$ cat config.mk
export PLATFORM = ihp-sg13g2
export DESIGN_NAME = key_ctrl
export DESIGN_NICKNAME = d
export VERILOG_FILES = /design/src/rtl/key_ctrl.sv
export SDC_FILE = /design/constraint.sdc
export NUM_CORES = 1
export LEC_CHECK = 0
export ABC_CLOCK_PERIOD_IN_PS = 1410
export BUFFER_PORTS_ARGS = -buffer_cell sg13g2_buf_2
export CELL_PAD_IN_SITES_DETAIL_PLACEMENT = 0
export CELL_PAD_IN_SITES_GLOBAL_PLACEMENT = 1
export CORE_ASPECT_RATIO = 1.5
export CORE_MARGIN = 17
export CORE_UTILIZATION = 48
export CTS_CLUSTER_DIAMETER = 30
export CTS_CLUSTER_SIZE = 4
export DETAILED_ROUTE_END_ITERATION = 12
export MAX_ROUTING_LAYER = Metal4
export PLACE_DENSITY_LB_ADDON = 0.1
export SLEW_MARGIN = 15
export SYNTH_ARGS = -nofsm -noshare
export SYNTH_HDL_FRONTEND = slang
export SYNTH_SLANG_ARGS = --single-unit
$ cat constraint.sdc
create_clock -name clk -period 1.41 [get_ports clk]
set_input_delay 0.282 -clock clk [delete_from_list [all_inputs] [get_ports clk]]
set_output_delay 0.282 -clock clk [all_outputs]
set_load 0.005 [all_outputs]
$ cat src/rtl/key_ctrl.sv
// key_ctrl: samples N active-low push-buttons, synchronises and debounces
// each one, latches press events and raises a maskable level interrupt.
// Registers (word address): 0 STATE (ro), 1 PEND (w1c), 2 MASK (rw), 3 zero.

// Per-key debouncer: 2-state FSM, accepts a level only after DEB_CYCLES
// consecutive cycles of disagreement with the current stable level.
module key_deb #(
    parameter int DEB_CYCLES = 20000,
    parameter int CNT_W      = $clog2(DEB_CYCLES + 1)
) (
    input  logic clk,
    input  logic reset,
    input  logic pressed_s,
    output logic stable,
    output logic rise
);
    localparam logic IDLE    = 1'b0;
    localparam logic CONFIRM = 1'b1;

    logic             state;
    logic [CNT_W-1:0] cnt;
    logic             differ;
    logic             done;

    assign differ = pressed_s ^ stable;
    // cnt reaches DEB_CYCLES-1 only after at least one CONFIRM cycle
    assign done   = differ && (state == CONFIRM) && (cnt == CNT_W'(DEB_CYCLES - 1));
    // press event fires on the same edge that stable goes 0->1
    assign rise   = done & pressed_s;

    // any agreeing cycle restarts the count, so a glitch never accumulates
    always_ff @(posedge clk or negedge reset) begin
        if (!reset) begin
            state  <= IDLE;
            cnt    <= '0;
            stable <= 1'b0;
        end else if (!differ) begin
            state <= IDLE;
            cnt   <= '0;
        end else if (done) begin
            state  <= IDLE;
            cnt    <= '0;
            stable <= pressed_s;
        end else begin
            state <= CONFIRM;
            cnt   <= cnt + 1'b1;
        end
    end
endmodule

module key_ctrl #(
    parameter int N_KEYS     = 8,
    parameter int DEB_CYCLES = 20000,
    parameter int CNT_W      = $clog2(DEB_CYCLES + 1)
) (
    input  logic              clk,
    input  logic              reset,
    input  logic [N_KEYS-1:0] KIn,
    input  logic [1:0]        Addr,
    input  logic              WE,
    input  logic [31:0]       DIn,
    output logic [31:0]       DOut,
    output logic              IRQ
);
    logic [N_KEYS-1:0] sync1, sync2;
    logic [N_KEYS-1:0] pressed_s;
    logic [N_KEYS-1:0] stable;
    logic [N_KEYS-1:0] set_now;
    logic [N_KEYS-1:0] pend, mask;
    logic [N_KEYS-1:0] rdata;
    logic              wr_pend, wr_mask;
    logic              irq_q;

    // 2-flop synchroniser; resets to "released" so a held key is seen as a new press
    always_ff @(posedge clk or negedge reset) begin
        if (!reset) begin
            sync1 <= '1;
            sync2 <= '1;
        end else begin
            sync1 <= KIn;
            sync2 <= sync1;
        end
    end

    assign pressed_s = ~sync2;

    for (genvar i = 0; i < N_KEYS; i++) begin : g_key
        key_deb #(
            .DEB_CYCLES(DEB_CYCLES),
            .CNT_W     (CNT_W)
        ) u_deb (
            .clk      (clk),
            .reset    (reset),
            .pressed_s(pressed_s[i]),
            .stable   (stable[i]),
            .rise     (set_now[i])
        );
    end

    assign wr_pend = WE && (Addr == 2'd1);
    assign wr_mask = WE && (Addr == 2'd2);

    // pending events: write-1-to-clear, a same-cycle set wins over the clear
    always_ff @(posedge clk or negedge reset) begin
        if (!reset)       pend <= '0;
        else if (wr_pend) pend <= (pend & ~DIn[N_KEYS-1:0]) | set_now;
        else              pend <= pend | set_now;
    end

    // interrupt mask
    always_ff @(posedge clk or negedge reset) begin
        if (!reset)       mask <= '0;
        else if (wr_mask) mask <= DIn[N_KEYS-1:0];
    end

    // registered IRQ keeps KIn and the bus off any combinational path to CP0
    always_ff @(posedge clk or negedge reset) begin
        if (!reset) irq_q <= 1'b0;
        else        irq_q <= |(pend & mask);
    end

    assign IRQ = irq_q;

    // read mux
    always_comb begin
        rdata = '0;
        case (Addr)
            2'd0:    rdata = stable;
            2'd1:    rdata = pend;
            2'd2:    rdata = mask;
            default: rdata = '0;
        endcase
    end

    assign DOut = 32'(rdata);

    if (N_KEYS < 32) begin : g_pad
        logic unused_din;
        assign unused_din = ^DIn[31:N_KEYS];
    end
endmodule

==> results of run 1 <==
flip-flops by register name, indices dropped and copies added, names as in the netlist:
name / cells
sync2: 8
sync1: 8
IRQ: 1
g_key.u_deb.cnt: 120
pend: 8
mask: 8
g_key.u_deb.stable: 8
g_key.u_deb.state: 8
synthesized netlist by cell type (all sizes together) (3+ instances only):
cell type  number
nand2          35
or2             6
inv            39
dfrbpq        169
nand3          36
mux2           16
and2           14
xor2           65
nor4           30
nand4          57
a21oi          11
o21ai          19
and3            3
a21o            8
a22oi           4
nor2b          10
xnor2          52
and4           16
nor3            8
buf            84
nor2          136
logic make-up after synthesis:
family	after synthesis	share of synthesized area (%)
buffers and inverters	123	7.52
other	1	0.0484
AND/OR/NAND/NOR	355	21.2
flip-flops	169	55.2
multiplexers	16	1.93
AO/OA/AOI/OAI	42	2.78
XOR/XNOR	117	11.3
area by class of cell:
cell class | instances | area, um^2
clock buffers | 49 | 1500
fillers | 1635 | 13800
tie cells | 24 | 174
clock inverters | 9 | 49.0
multi-input cells | 530 | 5590
flip-flops and latches | 169 | 8280
repair buffers | 96 | 831
inverters | 39 | 212
per-stage QoR:
stage | hold WS (ps) | setup WS [ps] | util [%] | cells | area [um^2]
after floorplan | 184 | 322 | - | 846 | 15200
after global placement | 185 | 132 | 49.1 | 851 | 15000
after detailed placement | 184 | 144 | 49.2 | 852 | 15000
after CTS | 1.85 | 30.5 | 54.3 | 911 | 16600
after global routing | 9.06 | 0.931 | 54.6 | 916 | 16600
final | 27.9 | 94.7 | 54.6 | 916 | 16600
power by group through the flow:
stage                     Sequential (mW)  Clock, mW  Combinational [mW]
after floorplan                      6.72          0               0.191
after global placement               6.74          0               0.290
after detailed placement             6.74          0               0.299
after CTS                            6.69       5.01               0.304
after global routing                 6.70       5.24               0.349
final                                6.69       4.92               0.308
routing by layer:
metal,track usage [%],vias to the layer above,share of wire (%)
Metal3,9.75,62,39
Metal2,19.0,2564,59
Metal4,0.119,0,2.2
Metal5,-,-,0
Metal1,-,3023,-
what timing repair did:
action	4_1_cts	5_1_grt
setup endpoints to repair	0	3
resized for setup	0	4
hold endpoints to repair	1	5
hold buffers	1	5
worst reg2reg max path: cells and delay by family (launching register included):
family / cells / stage delay [ps]
compound gates: 1 / 320
simple gates: 3 / 570
flops: 1 / 230
worst min path at each step:
stage / start / endpoint / cells after the start
2_1_floorplan: sync1[0] / sync2[0] / 0
3_3_place_gp: sync1[5] / sync2[5] / 0
3_5_place_dp: sync1[5] / sync2[5] / 0
4_1_cts: KIn[5] / sync1[5] / 2
5_1_grt: KIn[7] / sync1[7] / 2
6_report: KIn[7] / sync1[7] / 2
==> impl_metrics.sql, run 1 <==
INSERT INTO impl_metrics (metric_group, metric, value, unit) VALUES
('run', 'drv.max_cap_violation_count', '0', ''),
('worst_setup_path', 'worst_ep_required_time', '1130', 'ps'),
('cts', 'cts_inserted_buffers', '49', ''),
('timing', 'slew_viol_final', '0', ''),
('power_and_ir_drop', 'total_net_switching_power', '1.80', 'mW'),
('worst_setup_path', 'worst_path_dominant_cell_family', 'compound AO/OA/AOI/OAI gates', ''),
('worst_setup_path', 'critPathCaptureType', 'output pin', ''),
('timing', 'timing.slew.headroom', '85.5', '%'),
('timing', 'tns', '0', 'ps'),
('worst_setup_path', 'r2r-end', 'g_key[6].u_deb.cnt[11]', ''),
('floorplanning', 'ios', '78', ''),
('global_route', 'globalRouteOverflowTotal', '0', ''),
('synthesis', 'synth-warning-count', '1', ''),
('cts', 'ctsHtreeMaxLevel', '5', ''),
('outcome', 'failed_checks', 'max-fanout violations', ''),
('timing', 'fmaxAchievable', '760', 'MHz'),
('floorplanning', 'dieArea', '44700', 'um^2'),
('timing', 'drv_fanout', '1', ''),
('synthesis', 'synth_cell_type_count', '28', ''),
('finish', 'final_nets', '954', ''),
('global_route', 'grt_max_degree', '17', ''),
('timing', 'final.period_utilization', '93.3', '%'),
('worst_setup_path', 'timing_worst_setup_path_type', 'flip-flop to output pin', ''),
('cts', 'max-clock-path-buffers', '3', ''),
('routing', 'drc', '0', ''),
('synthesis', 'ys_ff_latch', '169', ''),
('timing', 'layout_min_cycle_time', '1320', 'ps'),
('power_and_ir_drop', 'irDropWorstVdd', '14.9', 'mV'),
('worst_setup_path', 'cp_slowest_cell', 'sg13g2_dfrbpq_1', ''),
('routing', 'route.detailed.wl_per_inst', '24.6', 'um'),
('worst_setup_path', 'critical_path_buf_inv_count', '1', ''),
('timing', 'worst_clock_skew', '7.58', 'ps'),
('synthesis', 'synthCells', '823', ''),
('global_route', 'grt_pass1_wl', '36800', 'um'),
('finish', 'n_antenna_cell', '0', ''),
('routing', 'drt.antenna.violating_nets', '0', ''),
('floorplanning', 'die_width', '178', 'um'),
('power_and_ir_drop', 'power.switching_fraction', '15.1', '%'),
('power_and_ir_drop', 'power.leakage', '960', 'nW'),
('floorplanning', 'die_height', '251', 'um'),
('routing', 'drtIter0Drc', '248', ''),
('cts', 'worst_setup_hold_path_clk_slew', '30', 'ps'),
('finish', 'synthToLayoutAreaGrowth', '11.0', '%'),
('power_and_ir_drop', 'p_total', '11.9', 'mW'),
('synthesis', 'yosysSeqAreaShare', '55.2', '%'),
('cts', 'post_cts.repair.setup_buffers', '0', ''),
('global_route', 'number_of_antenna_violations_at_the_first_check_in_global_routing', '0', ''),
('outcome', 'run_status', 'complete, but fails checks', ''),
('worst_setup_path', 'critPathArrivalTime', '1030', 'ps'),
('floorplanning', 'initial_utilization', '49.2', '%'),
('floorplanning', 'design.core.area', '30500', 'um^2'),
('cts', 'tritoncts', 'built', ''),
('worst_setup_path', 'timing.rr.start', 'g_key[6].u_deb.cnt[0]', ''),
('routing', 'detail_route.first_pass.iterations', '4', ''),
('floorplanning', 'nWellTaps', '0', ''),
('timing', 'finalHoldViolations', '0', ''),
('global_route', 'number_of_global_route_vias_before_repair', '5815', ''),
('timing', 'grt_setup_unrepaired', 'no', ''),
('finish', 'final_cell_mix', '166 x sg13g2_dfrbpq_1, 136 x sg13g2_nor2_1, 65 x sg13g2_xor2_1', ''),
('synthesis', 'synth.avg_cell_area', '18.2', 'um^2'),
('worst_setup_path', 'worstSetupEndpoint', 'DOut[3]', ''),
('synthesis', 'yosys.area.top_type_share', '55.2', '%'),
('routing', 'via_per_inst', '6.17', ''),
('routing', 'route.layer.metal2.wl', '13200', 'um'),
('power_and_ir_drop', 'power.internal', '10.1', 'mW'),
('power_and_ir_drop', 'power.density', '716', 'nW/um^2'),
('synthesis', 'synthTopCellsByArea', 'sg13g2_dfrbpq_1 55%, sg13g2_nor2_1 6.6%, sg13g2_xor2_1 6.3%', ''),
('placed_design', 'dpl.hpwl', '16700', 'um'),
('synthesis', 'post-synth-top-area-cell', 'sg13g2_dfrbpq_1', ''),
('power_and_ir_drop', 'pwr-share-clk', '41.3', '%'),
('synthesis', 'netlist_area', '15000', 'um^2');
Note: power is estimated with default switching activity, not from simulation.
==> run 2, diff against run 1 <==
- ABC_AREA: not set -> 1
- CORE_UTILIZATION: 48 -> 47
- MAX_ROUTING_LAYER: Metal4 -> not set
==> impl_metrics.sql, run 2 <==
INSERT INTO impl_metrics (metric_group, metric, value, unit) VALUES
('synthesis', 'yosys_most_used_dff', 'sg13g2_dfrbpq_1', ''),
('worst_setup_path', 'critical_path.startpoint_type', 'flip-flop', ''),
('finish', 'registers.top_by_ff_count', 'g_key.u_deb.cnt', ''),
('synthesis', 'synthCells', '844', ''),
('timing', 'fin_hold_ws', '23.8', 'ps'),
('floorplanning', 'nWellTaps', '0', ''),
('finish', 'synthToLayoutAreaGrowth', '19.8', '%'),
('routing', 'detail_route.first_pass.iterations', '4', ''),
('routing', 'via_per_inst', '5.66', ''),
('finish', 'final_common_cell', 'sg13g2_dfrbpq_1', ''),
('timing', 'setup_ws', '101', 'ps'),
('floorplanning', 'placementRows', '54', ''),
('placed_design', 'preCtsSetupSlack', '41.8', 'ps'),
('finish', 'fin_util', '57.8', '%'),
('global_route', 'number_of_global_route_vias_before_repair', '5960', ''),
('synthesis', 'yosysSeqAreaShare', '60.6', '%'),
('finish', 'final_cell_mix', '163 x sg13g2_dfrbpq_1, 145 x sg13g2_nor2_1, 125 x sg13g2_inv_1', ''),
('global_route', 'groute.usage.overall', '7.07', '%'),
('timing', 'worst_clock_skew', '5.49', 'ps'),
('routing', 'drc', '0', ''),
('synthesis', 'post-synth-top-count-cell', 'sg13g2_dfrbpq_1', ''),
('routing', 'route.detailed.wl_per_inst', '21.2', 'um'),
('global_route', 'grt_max_degree', '17', ''),
('routing', 'drtIter0Drc', '266', ''),
('floorplanning', 'die_height', '243', 'um'),
('run', 'drv.max_cap_violation_count', '0', ''),
('power_and_ir_drop', 'power.leakage', '838', 'nW'),
('synthesis', 'ys_ff_latch', '169', ''),
('cts', 'cts_inserted_buffers', '49', ''),
('timing', 'layout_min_cycle_time', '1310', 'ps'),
('routing', 'via_count', '5812', ''),
('floorplanning', 'dieArea', '42000', 'um^2'),
('worst_setup_path', 'timing.critical_path.fanout_max', '4', ''),
('global_route', 'number_of_antenna_violations_at_the_first_check_in_global_routing', '0', ''),
('synthesis', 'ys_top_cells_by_count', '169 x sg13g2_dfrbpq_1, 147 x sg13g2_nor2_1, 120 x sg13g2_nand2_1', ''),
('cts', 'clk_latency', '370', 'ps'),
('routing', 'drt_wl_total', '21700', 'um'),
('timing', 'fmaxAchievable', '764', 'MHz'),
('timing', 'report.final.setup_viol', '0', ''),
('synthesis', 'synth.avg_cell_area', '16.2', 'um^2'),
('power_and_ir_drop', 'irDropWorstVdd', '8.91', 'mV'),
('cts', 'clock_sinks', '169', ''),
('timing', 'timing_worst_slew_pin_value', '237', 'ps'),
('placed_design', 'dpl.hpwl', '15700', 'um'),
('floorplanning', 'die_width', '173', 'um'),
('power_and_ir_drop', 'p_total', '11.9', 'mW'),
('finish', 'number_of_flip_flops_in_the_largest_register', '120', ''),
('cts', 'worst_setup_hold_path_clk_slew', '30', 'ps'),
('cts', 'max-clock-path-buffers', '3', ''),
('synthesis', 'synthTopCellsByArea', 'sg13g2_dfrbpq_1 61%, sg13g2_nor2_1 7.8%, sg13g2_nor3_1 7.4%', ''),
('finish', 'final_nets', '1064', ''),
('placed_design', 'number_of_buffers_inserted_by_port_buffering', '29', ''),
('timing', 'grt_setup_unrepaired', 'yes', ''),
('synthesis', 'yosys.area.top_type_share', '60.6', '%'),
('placed_design', 'gp_routability_congestion', '0.518', ''),
('routing', 'drt.antenna.violating_nets', '0', ''),
('synthesis', 'synth_cell_type_count', '25', ''),
('worst_setup_path', 'critPathCaptureType', 'flip-flop', ''),
('finish', 'n_antenna_cell', '0', ''),
('floorplanning', 'ios', '78', ''),
('timing', 'timing.slew.headroom', '90.5', '%'),
('floorplanning', 'design.core.area', '28300', 'um^2'),
('worst_setup_path', 'timing_worst_setup_path_type', 'flip-flop to flip-flop', ''),
('global_route', 'globalRouteOverflowTotal', '0', ''),
('hold_path', 'holdCritPathClass', 'primary input to flip-flop', ''),
('synthesis', 'netlist_area', '13700', 'um^2'),
('synthesis', 'post-synth-top-area-cell', 'sg13g2_dfrbpq_1', ''),
('floorplanning', 'initial_utilization', '48.2', '%'),
('global_route', 'grt_pass1_wl', '35700', 'um'),
('synthesis', 'synth-warning-count', '1', ''),
('placed_design', 'placed_cells', '938', ''),
('worst_setup_path', 'critPathArrivalTime', '1560', 'ps'),
('cts', 'cts-root-buf', 'sg13g2_buf_8', ''),
('power_and_ir_drop', 'power.density', '727', 'nW/um^2'),
('outcome', 'failed_checks', 'max-fanout violations', ''),
('outcome', 'run_status', 'complete, but fails checks', ''),
('finish', 'drive_above_1_share', '14.3', '%'),
('finish', 'final_cells', '1026', ''),
('timing', 'finalHoldViolations', '0', ''),
('cts', 'tritoncts', 'built', ''),
('timing', 'final.period_utilization', '92.9', '%'),
('worst_setup_path', 'worst_ep_required_time', '1660', 'ps'),
('timing', 'slew_viol_final', '0', ''),
('timing', 'drv_fanout', '1', ''),
('cts', 'ctsHtreeMaxLevel', '5', '');
-- run 2: cell count changes in the layout (fill, tap and decap cells not counted), sizes merged, moves of 19 or more --
cell | before | now
xor2 | 65 | 7
nor3 | 8 | 120
nand2 | 35 | 127
nand4 | 57 | 10
nor2 | 136 | 155
inv | 48 | 126
buf | 139 | 178
xnor2 | 52 | 1
-- run 2: metrics by stage --
step                instance area, um^2  setup TNS (ps)
floorplan                         13800               0
global placement                  14500               0
detailed placement                14500               0
CTS                               16000               0
global route                      16400           -95.9
finish                            16400               0
-- run 2: worst paths after layout --
path / slack (ps) / start / cells past startpoint / end
min: 20 / KIn[4] / 2 / sync1[4]
max in group asynchronous: 740 / reset / 3 / g_key[2].u_deb.cnt[13]
min reg2reg: 190 / sync1[3] / 0 / sync2[3]
min in group asynchronous: 290 / reset / 2 / g_key[3].u_deb.cnt[13]
max: 100 / g_key[2].u_deb.cnt[0] / 9 / g_key[2].u_deb.cnt[14]
max reg2reg: 100 / g_key[2].u_deb.cnt[0] / 9 / g_key[2].u_deb.cnt[14]
-- run 2: layout make-up --
type / count / area (um^2)
Clock buffer: 49 / 1500
Clock inverter: 9 / 49.0
Fill cell: 1521 / 12000
Inverter: 117 / 650
Multi-Input combinational cell: 526 / 4580
Sequential cell: 169 / 8290
Tie cell: 24 / 174
Timing Repair Buffer: 132 / 1110
-- run 2: cell families after synthesis --
logic type                share of synthesized area (%)
buffers and inverters                              6.41
DFF                                                60.6
other                                            0.0532
AOI/OAI and AO/OA                                  1.77
and+or+nand+nor                                    30.3
xor gates and xnor gates                          0.850
-- run 2: where the power goes --
part | internal, mW | switching [mW] | total, mW
Sequential | 6.62 | 0.0535 | 6.68
Combinational | 0.107 | 0.194 | 0.301
Clock | 3.38 | 1.54 | 4.92
-- run 2: per-layer routing --
| metal | wire, um | GRT usage [%] | up-vias | part of all wire, % |
|---|---|---|---|---|
| Metal2 | 12500 | 18.9 | 2585 | 57 |
| Metal3 | 8970 | 10.5 | 68 | 41 |
| Metal4 | 288 | 0 | 2 | 1.3 |
| Metal5 | 12 | 0 | - | 0.055 |
| Metal1 | - | - | 3157 | - |
-- run 2: critical path, stage by stage (launching register included) --
cell and delay (ps):
sg13g2_dfrbpq_2 200, sg13g2_nand2_2 70, sg13g2_nor3_2 90, sg13g2_nand3_1 170, sg13g2_nor3_2 110, sg13g2_nand3_1 140, sg13g2_nor3_2 200, sg13g2_nand2_2 90
sg13g2_nand2b_2 40, sg13g2_nor2b_2 90
-- run 2: what timing repair did --
| item | 4_1_cts | 5_1_grt |
|---|---|---|
| resized for setup | 0 | 32 |
| setup endpoints to repair | 0 | 31 |
| setup buffers | 0 | 27 |
| hold endpoints to repair | 1 | 2 |
| hold buffers | 1 | 2 |
==> run 3, diff against run 2 <==
- ABC_CLOCK_PERIOD_IN_PS: 1410 -> 1200
- CORE_UTILIZATION: 47 -> 42
- clock period: 1.41 -> 1.2 ns (I/O delays scaled with it)
==> impl_metrics.sql, run 3 (same netlist as run 2, synthesis figures left out) <==
INSERT INTO impl_metrics (metric_group, metric, value, unit) VALUES
('global_route', 'globalRouteOverflowTotal', '0', ''),
('worst_setup_path', 'timing_worst_setup_path_type', 'flip-flop to flip-flop', ''),
('routing', 'via_per_inst', '5.42', ''),
('finish', 'number_of_flip_flops_in_the_largest_register', '120', ''),
('routing', 'drtIter0Drc', '275', ''),
('routing', 'via_count', '6311', ''),
('worst_setup_path', 'critical_path_buf_inv_count', '2', ''),
('finish', 'final_common_cell', 'sg13g2_buf_1', ''),
('finish', 'registers.top_by_ff_count', 'g_key.u_deb.cnt', ''),
('finish', 'synthToLayoutAreaGrowth', '31.9', '%'),
('outcome', 'run_status', 'complete, but fails checks', ''),
('worst_setup_path', 'worst_path_dominant_cell_family', 'simple AND/OR/NAND/NOR gates', ''),
('cts', 'ctsHtreeMaxLevel', '5', ''),
('timing', 'timing.slew.headroom', '90.8', '%'),
('worst_setup_path', 'worst_ep_required_time', '1440', 'ps'),
('cts', 'clk_latency', '370', 'ps'),
('global_route', 'groute.usage.overall', '6.97', '%'),
('placed_design', 'gp_routability_congestion', '0.536', ''),
('timing', 'setup_ws', '-161', 'ps'),
('worst_setup_path', 'critPathArrivalTime', '1600', 'ps'),
('power_and_ir_drop', 'irDropWorstVdd', '10.5', 'mV'),
('worst_setup_path', 'cpPeakStageDelay', '180', 'ps'),
('power_and_ir_drop', 'power.leakage', '953', 'nW'),
('routing', 'route.layer.metal2.wl', '15300', 'um'),
('hold_path', 'holdCritPathClass', 'primary input to flip-flop', ''),
('timing', 'worst_clock_skew', '5.88', 'ps'),
('routing', 'detail_route.first_pass.iterations', '4', ''),
('worst_setup_path', 'cp_slowest_cell', 'sg13g2_dfrbpq_1', ''),
('finish', 'final_cell_mix', '197 x sg13g2_buf_1, 159 x sg13g2_dfrbpq_1, 115 x sg13g2_nor2_1', ''),
('timing', 'layout_min_cycle_time', '1360', 'ps'),
('global_route', 'grt_max_degree', '17', ''),
('cts', 'worst_setup_hold_path_clk_slew', '30', 'ps'),
('outcome', 'failed_checks', 'max-fanout violations, negative setup slack', ''),
('worst_setup_path', 'timing.critical_path.fanout_max', '3', ''),
('timing', 'timing_worst_slew_pin_value', '231', 'ps'),
('run', 'drv.max_cap_violation_count', '0', ''),
('power_and_ir_drop', 'sequential_fraction_of_design_power', '55.8', '%'),
('floorplanning', 'placementRows', '57', ''),
('cts', 'clock_sinks', '169', ''),
('power_and_ir_drop', 'power.switching_fraction', '15.2', '%'),
('timing', 'drv_fanout', '1', ''),
('worst_setup_path', 'worst_path_most_repeated_cell', 'sg13g2_nand2_2', ''),
('timing', 'report.final.setup_viol', '35', ''),
('floorplanning', 'die_width', '181', 'um'),
('finish', 'fin_util', '56.9', '%'),
('placed_design', 'dpl.hpwl', '16900', 'um'),
('floorplanning', 'initial_utilization', '43.1', '%'),
('timing', 'fmaxAchievable', '735', 'MHz'),
('worst_setup_path', 'critical_path.startpoint_type', 'flip-flop', ''),
('timing', 'grt_setup_unrepaired', 'yes', ''),
('finish', 'drive_above_1_share', '24.2', '%'),
('routing', 'metal4RoutedLength', '341', 'um'),
('placed_design', 'number_of_buffers_inserted_by_port_buffering', '29', ''),
('power_and_ir_drop', 'pwr-share-clk', '41.3', '%'),
('routing', 'route.detailed.wl_per_inst', '21.0', 'um'),
('timing', 'finalHoldViolations', '0', ''),
('finish', 'final_nets', '1203', ''),
('cts', 'cts_inserted_buffers', '49', ''),
('floorplanning', 'ios', '78', ''),
('global_route', 'grt_pass1_wl', '38400', 'um'),
('routing', 'metal3_wirelength', '8860', 'um'),
('routing', 'drt_wl_total', '24500', 'um'),
('timing', 'slew_viol_final', '0', ''),
('finish', 'sequential_cell_area', '8300', 'um^2'),
('power_and_ir_drop', 'total_net_switching_power', '2.13', 'mW'),
('routing', 'drc', '0', ''),
('floorplanning', 'die_height', '255', 'um'),
('finish', 'fill_cells', '1737', ''),
('floorplanning', 'nWellTaps', '0', ''),
('routing', 'drt.antenna.violating_nets', '0', ''),
('cts', 'max-clock-path-buffers', '3', ''),
('finish', 'multiInputGateArea', '5060', 'um^2'),
('cts', 'cts-root-buf', 'sg13g2_buf_8', ''),
('placed_design', 'preCtsSetupSlack', '-87.4', 'ps'),
('worst_setup_path', 'chain_of_cells_forming_the_critical_path', 'nand3_1 > nor2b_2 > nand2_2 > nor2b_2 > nand2_2 > nor2_2 > nand2_2 > buf_1 > buf_1 > nor3_2 > nor2_1 > nor3_2', ''),
('finish', 'n_antenna_cell', '0', ''),
('floorplanning', 'design.core.area', '31600', 'um^2'),
('global_route', 'number_of_global_route_vias_before_repair', '6349', ''),
('power_and_ir_drop', 'power.internal', '11.9', 'mW'),
('global_route', 'number_of_antenna_violations_at_the_first_check_in_global_routing', '0', ''),
('power_and_ir_drop', 'power.density', '780', 'nW/um^2'),
('floorplanning', 'dieArea', '46200', 'um^2'),
('timing', 'final.period_utilization', '113', '%'),
('worst_setup_path', 'critPathCaptureType', 'flip-flop', ''),
('cts', 'tritoncts', 'built', ''),
('power_and_ir_drop', 'power.share.combinational', '2.9', '%');
==> run 3: cell types whose count changed in the layout (fill, tap and decap cells not counted), moves of 10 or more <==
cell            delta
sg13g2_buf_1     +105
sg13g2_buf_2      +26
sg13g2_inv_1      -17
sg13g2_inv_2      +15
sg13g2_nand2_1    -10
sg13g2_nand2_2    +10
sg13g2_nor2_1     -30
sg13g2_nor2_2     +30
sg13g2_nor3_1     -37
sg13g2_nor3_2     +37
==> run 3: worst register-to-register path, delay by kind of cell, from the launching register on <==
kind	cells	stage delay, ps
simple gates	10	890
flops	1	180
buf+inv	2	180
==> run 3: worst paths after layout <==
| check | slack [ps] | end | cells after the start | startpoint |
|---|---|---|---|---|
| setup / recovery | -160 | g_key[7].u_deb.cnt[11] | 12 | g_key[7].u_deb.cnt[0] |
| hold / removal | 70 | mask[6] | 3 | DIn[6] |
| setup reg to reg | -160 | g_key[7].u_deb.cnt[11] | 12 | g_key[7].u_deb.cnt[0] |
| hold reg to reg | 190 | sync2[0] | 0 | sync1[0] |
| max in group asynchronous | 630 | g_key[7].u_deb.cnt[14] | 3 | reset |
| min in group asynchronous | 260 | g_key[6].u_deb.cnt[11] | 2 | reset |
==> run 3: power by group through the flow <==
stage	clock (mW)	sequential (mW)	combinational (mW)
after floorplan	0	7.89	0.156
after global placement	0	7.89	0.375
after detailed placement	0	7.90	0.385
after CTS	5.88	7.84	0.404
after global routing	6.15	7.85	0.470
final	5.80	7.84	0.414
==> run 3: area by class of cell <==
class	count	share of cell area (%)
Clock inverter	9	0.272
Tie cell	24	0.967
Inverter	117	3.82
Clock buffer	49	8.35
Multi-Input combinational cell	526	28.1
Timing Repair Buffer	271	12.4
Sequential cell	169	46.1
==> run 3: what timing repair did <==
action / CTS / global route
setup buffers: 50 / 68
resized for setup: 44 / 106
endpoints found under the setup margin: 38 / 76
pin swaps: 23 / 64
endpoints found under the hold margin: 8 / 0
hold buffers: 8 / 0
==> run 3: through the flow <==
stage                     instance area (um^2)  cells  total power [mW]  TNS, ps  hold WS, ps
after global placement                   15000   1005              8.27     -296          185
final                                    18000   1165              14.1    -1930         72.1
after global routing                     18000   1165              14.5    -7080         47.3
after floorplan                          13900    867              8.05     -154          184
after CTS                                17200   1120              14.1    -1270         51.2
after detailed placement                 15000   1005              8.28    -1350          184
==> run 3: routing by layer <==
| metal | track usage (%) | share of wire, % | vias to the layer above |
|---|---|---|---|
| Metal5 | 0 | 0 | - |
| Metal4 | 0 | 1.4 | 0 |
| Metal3 | 9.53 | 36 | 75 |
| Metal2 | 19.6 | 62 | 2802 |
| Metal1 | - | - | 3434 |
